File: src/rtl/conv_bias_relu.sv
// ============================================================================
// Module   : conv_bias_relu
// Purpose  : Post-MAC stage: round Q16.16 psum to Q8.8, add per-channel bias,
//            saturate, optional ReLU (macro RELU_EN), valid/ready output.
// Revision : 1.0 - initial release
// ============================================================================
`default_nettype none

module conv_bias_relu #(
    parameter int CH_NUM     = 10,
    parameter int PSUM_W     = 32,
    parameter int DATA_W     = 16,
    parameter int FRAC_SHIFT = 8
) (
    input  logic              clk,
    input  logic              rst,
    input  logic              clear_cnt,
    input  logic              in_valid,
    output logic              in_ready,
    input  logic [PSUM_W-1:0] in_psum,
    output logic              read_bias_signal,
    output logic [15:0]       read_bias_addr,
    input  logic [15:0]       read_bias_data,
    output logic              out_valid,
    input  logic              out_ready,
    output logic [DATA_W-1:0] out_data,
    output logic              out_last
);

    localparam int C_SUM_W = PSUM_W - FRAC_SHIFT + 1;
    localparam int C_CNT_W = (CH_NUM > 1) ? $clog2(CH_NUM) : 1;
    localparam logic [C_CNT_W-1:0]        C_CH_LAST = C_CNT_W'(CH_NUM - 1);
    localparam logic signed [C_SUM_W-1:0] C_SAT_MAX = C_SUM_W'((1 << (DATA_W - 1)) - 1);
    localparam logic signed [C_SUM_W-1:0] C_SAT_MIN = ~C_SAT_MAX;
    localparam logic signed [PSUM_W:0]    C_ROUND   = (PSUM_W + 1)'(1 << (FRAC_SHIFT - 1));

    logic [C_CNT_W-1:0]        ch_cnt_q, ch_cnt_d;
    logic                      s1_valid_q, s1_valid_d;
    logic signed [C_SUM_W-1:0] s1_sum_q, s1_sum_d;
    logic                      s1_last_q, s1_last_d;
    logic                      out_valid_q, out_valid_d;
    logic [DATA_W-1:0]         out_data_q, out_data_d;
    logic                      out_last_q, out_last_d;

    logic                      s2_free, s1_free, accept;
    logic [C_CNT_W-1:0]        ch_cur;
    logic signed [PSUM_W:0]    psum_rnd;
    logic signed [C_SUM_W-1:0] bias_ext;
    logic [DATA_W-1:0]         sat_val, act_val;

    always_comb begin
        s2_free  = !out_valid_q || out_ready;
        s1_free  = !s1_valid_q || s2_free;
        in_ready = s1_free && !rst;
        accept   = in_valid && in_ready;

        // A clear in the accept cycle makes that beat channel 0
        ch_cur           = clear_cnt ? '0 : ch_cnt_q;
        read_bias_signal = accept;
        read_bias_addr   = 16'(ch_cur);

        // One extra bit keeps the rounding add from overflowing
        psum_rnd = $signed({in_psum[PSUM_W-1], in_psum}) + C_ROUND;
        bias_ext = $signed({{(C_SUM_W - 16){read_bias_data[15]}}, read_bias_data});

        ch_cnt_d = ch_cnt_q;
        if (accept) begin
            ch_cnt_d = (ch_cur == C_CH_LAST) ? '0 : ch_cur + C_CNT_W'(1);
        end else if (clear_cnt) begin
            ch_cnt_d = '0;
        end

        s1_valid_d = s1_valid_q;
        s1_sum_d   = s1_sum_q;
        s1_last_d  = s1_last_q;
        if (s1_free) begin
            s1_valid_d = accept;
            if (accept) begin
                s1_sum_d  = C_SUM_W'(psum_rnd >>> FRAC_SHIFT) + bias_ext;
                s1_last_d = (ch_cur == C_CH_LAST);
            end
        end

        if (s1_sum_q > C_SAT_MAX) begin
            sat_val = DATA_W'(C_SAT_MAX);
        end else if (s1_sum_q < C_SAT_MIN) begin
            sat_val = DATA_W'(C_SAT_MIN);
        end else begin
            sat_val = s1_sum_q[DATA_W-1:0];
        end
`ifdef RELU_EN
        act_val = sat_val[DATA_W-1] ? '0 : sat_val;
`else
        act_val = sat_val;
`endif

        out_valid_d = out_valid_q;
        out_data_d  = out_data_q;
        out_last_d  = out_last_q;
        if (s2_free) begin
            out_valid_d = s1_valid_q;
            if (s1_valid_q) begin
                out_data_d = act_val;
                out_last_d = s1_last_q;
            end
        end
    end

    always_ff @(posedge clk) begin
        if (rst) begin
            ch_cnt_q    <= '0;
            s1_valid_q  <= 1'b0;
            s1_sum_q    <= '0;
            s1_last_q   <= 1'b0;
            out_valid_q <= 1'b0;
            out_data_q  <= '0;
            out_last_q  <= 1'b0;
        end else begin
            ch_cnt_q    <= ch_cnt_d;
            s1_valid_q  <= s1_valid_d;
            s1_sum_q    <= s1_sum_d;
            s1_last_q   <= s1_last_d;
            out_valid_q <= out_valid_d;
            out_data_q  <= out_data_d;
            out_last_q  <= out_last_d;
        end
    end

    assign out_valid = out_valid_q;
    assign out_data  = out_data_q;
    assign out_last  = out_last_q;

endmodule

`default_nettype wire
File: config.mk
export PLATFORM = asap7
export DESIGN_NAME = conv_bias_relu
export DESIGN_NICKNAME = d
export VERILOG_FILES = /design/src/rtl/conv_bias_relu.sv
export SDC_FILE = /design/constraint.sdc
export NUM_CORES = 1
export LEC_CHECK = 0
export BUFFER_PORTS_ARGS = -buffer_cell BUFx2_ASAP7_75t_R
export CORE_UTILIZATION = 45
export CORNER = TC
export CTS_CLUSTER_DIAMETER = 20
export DETAILED_ROUTE_END_ITERATION = 10
export PLACE_DENSITY = 0.79
export SYNTH_ARGS = -nofsm -noshare
export SYNTH_HDL_FRONTEND = slang
export SYNTH_SLANG_ARGS = --single-unit
File: constraint.sdc
# times in ps, capacitances in fF
create_clock -name clk -period 550 [get_ports clk]
set_input_delay 82.5 -clock clk [delete_from_list [all_inputs] [get_ports clk]]
set_output_delay 82.5 -clock clk [all_outputs]
set_load 5 [all_outputs]
==> qor.csv, run 1 <==
stage,metric,value,unit
placement,# port buffers,69,
synthesis,yosys warns,1,
die,die area,206,sq um
die,Core Area,150,sq um
clock_tree,Clock Tree Buf Depth,2,
final_layout,n_diodes,0,
die,Starting Density,0.459,
die,Die X-Extent,14.4,um
flow_run,max cap viols,0,
sta,post-route setup TNS,0,ps
synthesis,largest family of logic cells by synthesized area,simple AND/OR/NAND/NOR gates,
detailed_routing,post-DR wirelength/cell,1.71,um
detailed_routing,detailed-route vias per instance,6.89,
final_layout,Reg area,14.3,sq um
final_layout,final cell count without fillers,707,
critical_path,startpoint types,input pin,
global_route,largest net degree at the start of global routing,38,
synthesis,"Top FF cell, synth",DFFHQNx1,
clock_tree,Worst-path clk slew,28,ps
sta,Worst Skew,3.32,ps
detailed_routing,Routed Antenna Nets,0,
clock_tree,clock buffer count from CTS,5,
synthesis,adder-cell share of the synthesized area,0.0202,
die,row count,45,
sta,period utilization,0.786,
final_layout,Layout fillers,805,
sta,max-slew violations,0,
synthesis,Mapped Area,68.7,sq um
die,IO Pins,89,
global_route,first-pass GRT wire length,2.05,mm
synthesis,Async SR Flop Fraction,0,
clock_tree,Root Buffer,BUFx4,
detailed_routing,drt pass-1 iters,3,
power_and_ir_drop,power density over cell area,4370,nW/um^2
worst_hold_path,worst hold path class,in2reg,
synthesis,Yosys cell types,46,
final_layout,"commonest non-fill, non-tap cells in the layout","BUFx2, INVx1, AO21x1",
synthesis,Post-Syn Instances,568,
critical_path,worst setup path class,in2reg,
synthesis,XOR/XNOR Fraction of Synth Area,0.167,
global_route,GRT Total Usage,0.0712,
clock_tree,cts hold-fix bufs,0,
placement,DP Cell Count,699,
placement,Place WS,52.4,ps
outcome,status,finished clean,
sta,final worst slack,118,ps
critical_path,Critical Path Fanout Max,16,
critical_path,Worst EP arrival,475,ps
final_layout,fin nets,670,
power_and_ir_drop,leak pwr,58.9,nW
critical_path,Critical Path RT,593,ps
die,Die Span Y,14.4,um
final_layout,"commonest non-fill, non-tap cell in the layout",BUFx2,
sta,Max Clk Rate,2310,MHz
sta,Final Setup Violations,0,
final_layout,Syn-to-layout area delta,7.90,%
synthesis,Simple-Gate Fraction of Synth Area,0.265,
placement,Detailed Place HPWL,998,um
sta,minimum clock period,432,ps
synthesis,register area share after synthesis,0.208,
detailed_routing,DRT iter0 DRCs,125,
synthesis,syn avg cell area,0.121,sq um
clock_tree,H-tree depth reported by CTS,2,
sta,Slew @ Worst Pin,177,ps
clock_tree,PostCTS Resize Cnt,0,
final_layout,fraction of layout cells with a size suffix above 1,0.410,
synthesis,complex-gate fraction of the synthesized area,0.248,
clock_tree,CTS tree,built,
sta,unrepaired setup endpoints after global routing,no,
detailed_routing,WL final,1.21,mm
global_route,grt total ovfl,0,
power_and_ir_drop,peak supply drop,0.00139,V
synthesis,number of synthesized register bits,49,
sta,relative slew slack,0.446,
detailed_routing,Vias,4874,
detailed_routing,DRC violations left,0,
clock_tree,Post-CTS Setup Inserts,0,
clock_tree,TritonCTS Sinks,49,
final_layout,Multi-input gate area,48.1,sq um
sta,Fin. Hold Viols,0,
critical_path,CP endpoint kind,register,
placement,Placer Congestion,0.555,
clock_tree,clock latency on the worst-skew pair,58,ps
global_route,vias in the first global route,4785,
-- area by class of cell --
cell class / instances / share of cell area
clock inverter: 2 / 0.00295
sequential: 49 / 0.193
inverter: 55 / 0.0325
tap: 90 / 0.0354
tie: 12 / 0.00708
clock buffer: 6 / 0.00846
timing repair buffer: 72 / 0.0714
multi-input combinational: 421 / 0.649
-- through the flow --
stage / total power [W] / cell area [sq um] / utilization / hold WS [ps]
after global routing: 0.000334 / 74.1 / 0.495 / 41.1
after CTS: 0.000325 / 74.1 / 0.495 / 42.5
after global placement: 0.000268 / 73.3 / 0.490 / 62.7
final: 0.000324 / 74.1 / 0.495 / 44.4
after detailed placement: 0.000270 / 73.3 / 0.490 / 63.1
after floorplan: 0.000253 / 69.2 / - / 61.2
-- sequential cells by signal (all words and copies together), names as in the netlist --
register	cells
s1_sum_q	25
out_data	16
ch_cnt_q	4
out_last	1
out_valid	1
s1_last_q	1
s1_valid_q	1
-- path summary, 6_finish.rpt --
path               startpoint            to  slack, ps  cells after the start
setup / recovery   in_psum[9]  s1_sum_q[20]        118                     11
hold / removal       in_valid    s1_valid_q         44                      3
setup reg to reg   s1_valid_q   s1_sum_q[2]        215                      7
hold reg to reg   s1_sum_q[0]   s1_sum_q[0]         63                      2
-- routing by layer --
layer | up-vias | global-route usage | wire [um]
M7 | - | 0 | 0
M6 | 0 | 0 | 0
M2 | 2587 | 0.158 | 476
M1 | 2029 | - | -
M3 | 216 | 0.147 | 603
M4 | 42 | 0.0164 | 86
M5 | 0 | 0.0220 | 45
-- worst max-delay path: stages --
cell and delay (ps):
BUFx2 26, AND5x2 71, AND5x2 57, XNOR2x1 34
XNOR2x2 44, AND4x1 22, AO22x1 27, AO21x1 27
AO32x1 41, XNOR2x1 25, OAI21x1 13
-- power breakdown --
part	leakage [nW]	total [W]	internal, W	switching [W]
sequential	11.0	0.000128	0.000121	0.00000712
combinational	46.9	0.000137	0.0000675	0.0000698
clock	1.01	0.0000581	0.0000224	0.0000357
-- synthesized netlist by cell type, types with 14 or more instances --
master	count	area share
AND2x2	33	0.042
AND3x1	26	0.033
AO21x1	53	0.068
BUFx2	28	0.030
DFFHQNx1	49	0.21
INVx1	55	0.035
NAND2x1	14	0.018
NOR2x1	29	0.037
OA21x2	31	0.046
OAI21x1	22	0.037
OR3x1	42	0.053
XNOR2x2	47	0.11
XOR2x2	16	0.037
-- kinds of logic (layout without fill, tap and decap cells) --
| family | count (synthesis) | after routing |
|---|---|---|
| simple gates | 189 | 189 |
| compound gates | 151 | 151 |
| buf+inv | 97 | 135 |
| xor+xnor | 71 | 71 |
| flops | 49 | 49 |
| fa+ha+maj | 10 | 10 |
| other cells | 1 | 12 |
Power figures use the tool's default switching activity.
==> run 2: changes to the inputs <==
==> constraint.sdc (replaced) <==
# times in ps, capacitances in fF
create_clock -name clk -period 450 [get_ports clk]
set_input_delay 67.5 -clock clk [delete_from_list [all_inputs] [get_ports clk]]
set_output_delay 67.5 -clock clk [all_outputs]
set_load 5 [all_outputs]
==> run 2 against run 1 <==
  * Flip-flop and latch count unchanged
  * Combinational power grew 31%
  * Sequential share of layout area fell by 0.98 points
  * Sequential power up 23%
==> qor.csv, run 2 (synthesis gave the netlist of run 1 again) <==
stage,metric,value,unit,change
global_route,first-pass GRT wire length,2.12,mm,+3.5%
critical_path,Critical Path Fanout Max,8,,-8
sta,final worst slack,44.6,ps,-73.3 ps
critical_path,Critical Path RT,497,ps,-96 ps
sta,period utilization,0.901,,
clock_tree,H-tree depth reported by CTS,2,,unchanged
clock_tree,Root Buffer,BUFx4,,
final_layout,Multi-input gate area,48.1,sq um,unchanged
critical_path,cell mode on critical path,AND4x1,,
critical_path,Worst EP arrival,452,ps,-23 ps
critical_path,WP buf/inv,2,,+1
placement,Place WS,-18.3,ps,-70.8 ps
global_route,M4 Use GR,0.0192,,+0.00285
global_route,grt total ovfl,0,,unchanged
critical_path,startpoint types,input pin,,
clock_tree,cts hold-fix bufs,0,,unchanged
placement,Placer Congestion,0.556,,+0.25%
final_layout,final cell count without fillers,749,,+5.9%
sta,max-slew violations,0,,unchanged
sta,minimum clock period,405,ps,
global_route,GRT Total Usage,0.0741,,+0.00290
sta,Max Clk Rate,2470,MHz,
die,die area,206,sq um,unchanged
detailed_routing,Vias,5113,,+4.9%
critical_path,"slowest stage delay, CP",40,ps,-31 ps
global_route,M2 GRT Util,0.164,,+0.00554
worst_hold_path,worst hold path class,in2reg,,
clock_tree,CTS tree,built,,
final_layout,Reg area,14.3,sq um,unchanged
sta,WHS,28.9,ps,-15.5 ps
final_layout,fin nets,713,,+6.4%
final_layout,Syn-to-layout area delta,13.7,%,
final_layout,"commonest non-fill, non-tap cell in the layout",BUFx2,,
clock_tree,clock latency on the worst-skew pair,59,ps,about the same
critical_path,flop2flop setup slack,122,ps,-93 ps
sta,Worst Skew,3.98,ps,+0.657 ps
flow_run,max cap viols,0,,unchanged
critical_path,end of the worst register-to-register path,s1_sum_q[2],,
critical_path,Worst R2R Path Depth,7,,unchanged
worst_hold_path,Hold EP,s1_valid_q,,
detailed_routing,Routed Antenna Nets,0,,unchanged
sta,Fin. Hold Viols,0,,unchanged
sta,Final Setup Violations,0,,unchanged
detailed_routing,detailed-route vias per instance,6.83,,-0.98%
detailed_routing,DRC violations left,0,,unchanged
detailed_routing,DRT iter0 DRCs,93,,-26%
final_layout,Layout fillers,789,,-2.0%
clock_tree,PostCTS Resize Cnt,0,,unchanged
die,Core Area,150,sq um,unchanged
global_route,GRT Max-Usage Layer,M2,,
die,Die Span Y,14.4,um,unchanged
critical_path,FF-to-FF Start,s1_valid_q,,
sta,relative slew slack,0.511,,+0.0656
clock_tree,TritonCTS Sinks,49,,unchanged
final_layout,n_diodes,0,,unchanged
critical_path,worst setup path class,in2reg,,
global_route,M3 usage in global routing,0.153,,+0.00556
worst_hold_path,hold path depth,3,,unchanged
detailed_routing,WL final,1.25,mm,+3.1%
critical_path,slowest stage cell on the critical path,XOR2x2,,
worst_hold_path,HP Start,in_valid,,
sta,unrepaired setup endpoints after global routing,no,,
sta,Slew @ Worst Pin,156,ps,-21.0 ps
final_layout,register with the most flip-flops,s1_sum_q,,
critical_path,CP endpoint kind,register,,
detailed_routing,post-DR wirelength/cell,1.67,um,-2.7%
final_layout,fraction of layout cells with a size suffix above 1,0.448,,+0.0376
placement,Detailed Place HPWL,1.04,mm,+4.6%
die,Starting Density,0.459,,unchanged
power_and_ir_drop,total power draw,0.000422,W,+31%
placement,# port buffers,69,,unchanged
global_route,largest net degree at the start of global routing,38,,unchanged
final_layout,Largest register FFs,25,,unchanged
global_route,vias in the first global route,4982,,+4.1%
placement,DP Cell Count,742,,+6.2%
power_and_ir_drop,leak pwr,64.5,nW,+9.5%
clock_tree,clock buffer count from CTS,5,,unchanged
outcome,status,finished clean,,
detailed_routing,drt pass-1 iters,3,,unchanged
clock_tree,Worst-path clk slew,29,ps,about the same
power_and_ir_drop,peak supply drop,0.00184,V,+33%
clock_tree,Post-CTS Setup Inserts,0,,unchanged
die,Die X-Extent,14.4,um,unchanged
critical_path,critical path cell sequence,BUFx2 -> XOR2x2 -> AND2x2 -> FAx1 -> INVx1 -> AND3x1 -> NOR3x1 -> AO22x1 -> AOI22x1 -> AND4x1 -> OA31x2 -> OA21x2 -> AND4x1 -> OR3x1,,
power_and_ir_drop,power density over cell area,5410,nW/um^2,+24%
critical_path,Crit path max-delay family,simple AND/OR/NAND/NOR gates,,
die,row count,45,,unchanged
final_layout,"commonest non-fill, non-tap cells in the layout","BUFx2, INVx1, AO21x1",,
die,IO Pins,89,,unchanged
clock_tree,Clock Tree Buf Depth,2,,unchanged
## run 2: cell types whose count changed in the layout (fill, tap and decap cells not counted), sizes merged
cell / change
BUF: +43
INV: -1
## run 2: area by class of cell
cell class | instances | area share
clock buffer | 6 | 0.0121
clock inverter | 1 | 0.00131
inverter | 55 | 0.0308
multi-input combinational | 421 | 0.616
sequential | 49 | 0.183
tap | 90 | 0.0336
tie | 12 | 0.00672
timing repair buffer | 115 | 0.116
## run 2: metrics by stage
step                      instance area [sq um]  setup TNS, ps  utilization
after floorplan                            69.2              0            -
after global placement                     77.0          -42.4        0.515
after detailed placement                   77.0          -83.2        0.515
after CTS                                  78.1              0        0.522
after global routing                       78.1              0        0.522
final                                      78.1              0        0.522
## run 2: where the power goes
group | leakage (nW) | internal [W] | total, W | switching [W]
logic | 52.1 | 0.0000922 | 0.000180 | 0.0000879
clock network | 1.44 | 0.0000438 | 0.0000857 | 0.0000420
registers | 11.0 | 0.000148 | 0.000157 | 0.00000866
total | 64.5 | 0.000284 | 0.000422 | 0.000138
## run 2: worst max-delay path by stage
stage                               to  cells past startpoint        from  slack, ps
after detailed placement  s1_sum_q[22]                     14  in_psum[7]        -18
final                     s1_sum_q[22]                     14  in_psum[7]         45
after CTS                 s1_sum_q[22]                     14  in_psum[7]         46
after floorplan           s1_sum_q[22]                     14  in_psum[7]        0.4
after global routing      s1_sum_q[22]                     14  in_psum[7]         31
after global placement    s1_sum_q[22]                     14  in_psum[7]        -14
## run 2: worst min-delay path, cell delays in order
cell	delay (ps)
BUFx2	17
INVx1	9
AOI21x1	10
## run 2: metal layers
metal / share of wire / vias to the layer above / wire [um]
M3: 0.50 / 223 / 630
M5: 0.034 / 0 / 43
M2: 0.38 / 2733 / 480
M7: 0 / - / 0
M1: - / 2113 / -
M6: 0 / 0 / 0
M4: 0.075 / 44 / 93
==> run 3: changes to the inputs <==
--- a/config.mk
+++ b/config.mk
@@ -5,7 +5,8 @@
 export SDC_FILE = /design/constraint.sdc
 export NUM_CORES = 1
 export LEC_CHECK = 0
-export BUFFER_PORTS_ARGS = -buffer_cell BUFx2_ASAP7_75t_R
+export BUFFER_PORTS_ARGS = -buffer_cell BUFx3_ASAP7_75t_R
+export CORE_MARGIN = 0.5
 export CORE_UTILIZATION = 45
 export CORNER = TC
 export CTS_CLUSTER_DIAMETER = 20
==> constraint.sdc (replaced) <==
# times in ps, capacitances in fF
create_clock -name clk -period 470 [get_ports clk]
set_input_delay 70.5 -clock clk [delete_from_list [all_inputs] [get_ports clk]]
set_output_delay 70.5 -clock clk [all_outputs]
set_load 5 [all_outputs]
==> run 3 against run 2 <==
  * Non-clock buffer count fell by 30
  * Clock power up 3.3%
  * Utilization shrank 0.86 points
  * Via count fell by 2.2%
  * Critical path depth did not move
  * Register-to-register slack gained 12 ps
  * Critical endpoint is now s1_sum_q[20]
  * First-iteration DRC count is 27% higher
  * Global-route usage up 1.1 points
  * Count of clock-buffer cells in the layout increased by 1
  * Sequential power is 4% lower
  * Clock skew down 0.21 ps
==> qor.csv, run 3 (synthesis gave the netlist of run 1 again) <==
stage,metric,value,unit,change
outcome,status,finished clean,,
final_layout,final cell count without fillers,720,,-3.9%
die,Die Span Y,13.4,um,-7.0%
detailed_routing,WL final,1.20,mm,-4.2%
worst_hold_path,worst hold path class,in2reg,,
sta,max-slew violations,0,,unchanged
global_route,largest net degree at the start of global routing,38,,unchanged
final_layout,Syn-to-layout area delta,11.8,%,
placement,Area after DPL,75.4,sq um,-2.1%
placement,Place WS,-5.77,ps,+12.6 ps
flow_run,max cap viols,0,,unchanged
final_layout,"commonest non-fill, non-tap cells in the layout","BUFx3, INVx1, AO21x1",,
die,IO Pins,89,,unchanged
die,Core Area,150,sq um,unchanged
sta,Max Clk Rate,2430,MHz,
sta,period utilization,0.877,,
power_and_ir_drop,Clock power frac,0.218,,+0.015
sta,unrepaired setup endpoints after global routing,no,,
final_layout,"commonest non-fill, non-tap cell in the layout",BUFx3,,
clock_tree,CTS tree,built,,
die,Die X-Extent,13.4,um,-7.0%
critical_path,Critical Path RT,514,ps,+18 ps
placement,Placer Congestion,0.531,,-4.6%
final_layout,final core utilization,0.513,,-0.00858
power_and_ir_drop,leak pwr,63.9,nW,-0.91%
power_and_ir_drop,cell-internal power,0.000273,W,-3.9%
power_and_ir_drop,peak supply drop,0.00162,V,-12%
final_layout,register with the most flip-flops,s1_sum_q,,
sta,final worst slack,57.8,ps,+13.2 ps
detailed_routing,post-DR wirelength/cell,1.66,um,-0.39%
die,Starting Density,0.459,,unchanged
global_route,vias in the first global route,4777,,-4.1%
final_layout,final instance area,76.8,sq um,-1.6%
sta,minimum clock period,412,ps,
sta,Fin. Hold Viols,0,,unchanged
sta,Worst Skew,3.76,ps,-0.214 ps
power_and_ir_drop,Reg power frac,0.369,,-0.002
detailed_routing,drt pass-1 iters,3,,unchanged
final_layout,Reg area,14.3,sq um,unchanged
clock_tree,H-tree depth reported by CTS,2,,unchanged
clock_tree,Clock Tree Buf Depth,2,,unchanged
critical_path,worst setup path class,in2reg,,
detailed_routing,DRT iter0 DRCs,118,,+27%
placement,# port buffers,69,,unchanged
final_layout,Largest register FFs,25,,unchanged
detailed_routing,Vias,4999,,-2.2%
power_and_ir_drop,power density over cell area,5290,nW/um^2,-2.2%
clock_tree,Worst-path clk slew,30,ps,about the same
clock_tree,clock buffer count from CTS,5,,unchanged
placement,DP Cell Count,712,,-4.0%
detailed_routing,Routed Antenna Nets,0,,unchanged
clock_tree,Root Buffer,BUFx4,,
sta,relative slew slack,0.437,,-0.0742
clock_tree,TritonCTS Sinks,49,,unchanged
critical_path,Critical Path Fanout Max,7,,-1
clock_tree,clock latency on the worst-skew pair,59,ps,about the same
sta,Slew @ Worst Pin,180,ps,+23.7 ps
clock_tree,PostCTS Resize Cnt,0,,unchanged
critical_path,Worst EP arrival,456,ps,+4 ps
global_route,grt total ovfl,0,,unchanged
detailed_routing,detailed-route vias per instance,6.94,,+1.7%
detailed_routing,DRC violations left,0,,unchanged
die,die area,178,sq um,-13%
power_and_ir_drop,sw frac,0.329,,+0.000711
power_and_ir_drop,Psw,0.000133,W,-3.6%
final_layout,n_diodes,0,,unchanged
critical_path,CP endpoint kind,register,,
final_layout,Layout fillers,798,,+1.1%
final_layout,Multi-input gate area,48.1,sq um,unchanged
sta,Final Setup Violations,0,,unchanged
clock_tree,Post-CTS Setup Inserts,0,,unchanged
final_layout,fraction of layout cells with a size suffix above 1,0.422,,-0.0254
power_and_ir_drop,Gate power share,0.414,,-0.012
critical_path,startpoint types,input pin,,
global_route,first-pass GRT wire length,2.06,mm,-2.8%
placement,Detailed Place HPWL,983,um,-5.9%
clock_tree,cts hold-fix bufs,0,,unchanged
final_layout,fin nets,683,,-4.2%
die,row count,45,,unchanged
global_route,GRT Total Usage,0.0847,,+0.0106
-- run 3: cell count changes in the layout (fill, tap and decap cells not counted), sizes merged --
cell | before | now
CKINVDC | 0 | 1
INV | 56 | 55
BUF | 121 | 92
-- run 3: cell type report --
type                            count  area share
Sequential cell                    49       0.186
Timing Repair Buffer               85      0.0968
Tap cell                           90      0.0342
Multi-Input combinational cell    421       0.627
Clock buffer                        7      0.0139
Inverter                           55      0.0313
Clock inverter                      1     0.00418
Tie cell                           12     0.00684
-- run 3: metrics by stage --
step / power, W / hold slack, ps / TNS [ps]
floorplan: 0.000296 / 61.2 / 0
global placement: 0.000321 / 62.9 / 0
detailed placement: 0.000323 / 62.7 / -11.1
CTS: 0.000407 / 25.0 / 0
global route: 0.000419 / 25.9 / 0
finish: 0.000406 / 26.0 / 0
-- run 3: power groups by stage --
stage | logic [W] | clock network [W] | registers [W]
after floorplan | 0.000142 | 0 | 0.000154
after global placement | 0.000166 | 0 | 0.000155
after detailed placement | 0.000168 | 0 | 0.000155
after CTS | 0.000168 | 0.0000888 | 0.000150
after global routing | 0.000176 | 0.0000922 | 0.000151
final | 0.000168 | 0.0000885 | 0.000150
-- run 3: critical path, stage by stage --
cell     delay (ps)
BUFx3            22
NAND2x1          18
XNOR2x2          40
FAx1             37
INVx1            20
AO32x1           37
NOR3x1           22
AO22x1           33
AOI22x1          19
AO31x2           27
AO21x1           28
AO32x1           41
XNOR2x1          25
OAI21x1          13
-- run 3: per-layer routing --
metal	vias to the layer above	routed length, um	track usage
M2	2688	494	0.195
M7	-	0	0
M4	43	67	0.0128
M3	213	601	0.179
M5	0	31	0.0199
M6	0	0	0
M1	2055	-	-
-- run 3: worst paths after layout --
kind,depth (start not counted),from,slack (ps),endpoint
worst min register to register,2,s1_sum_q[12],63,s1_sum_q[12]
worst max-delay path,14,in_psum[8],58,s1_sum_q[20]
worst max register to register,7,s1_valid_q,135,s1_sum_q[3]
worst min-delay path,2,clear_cnt,26,ch_cnt_q[1]
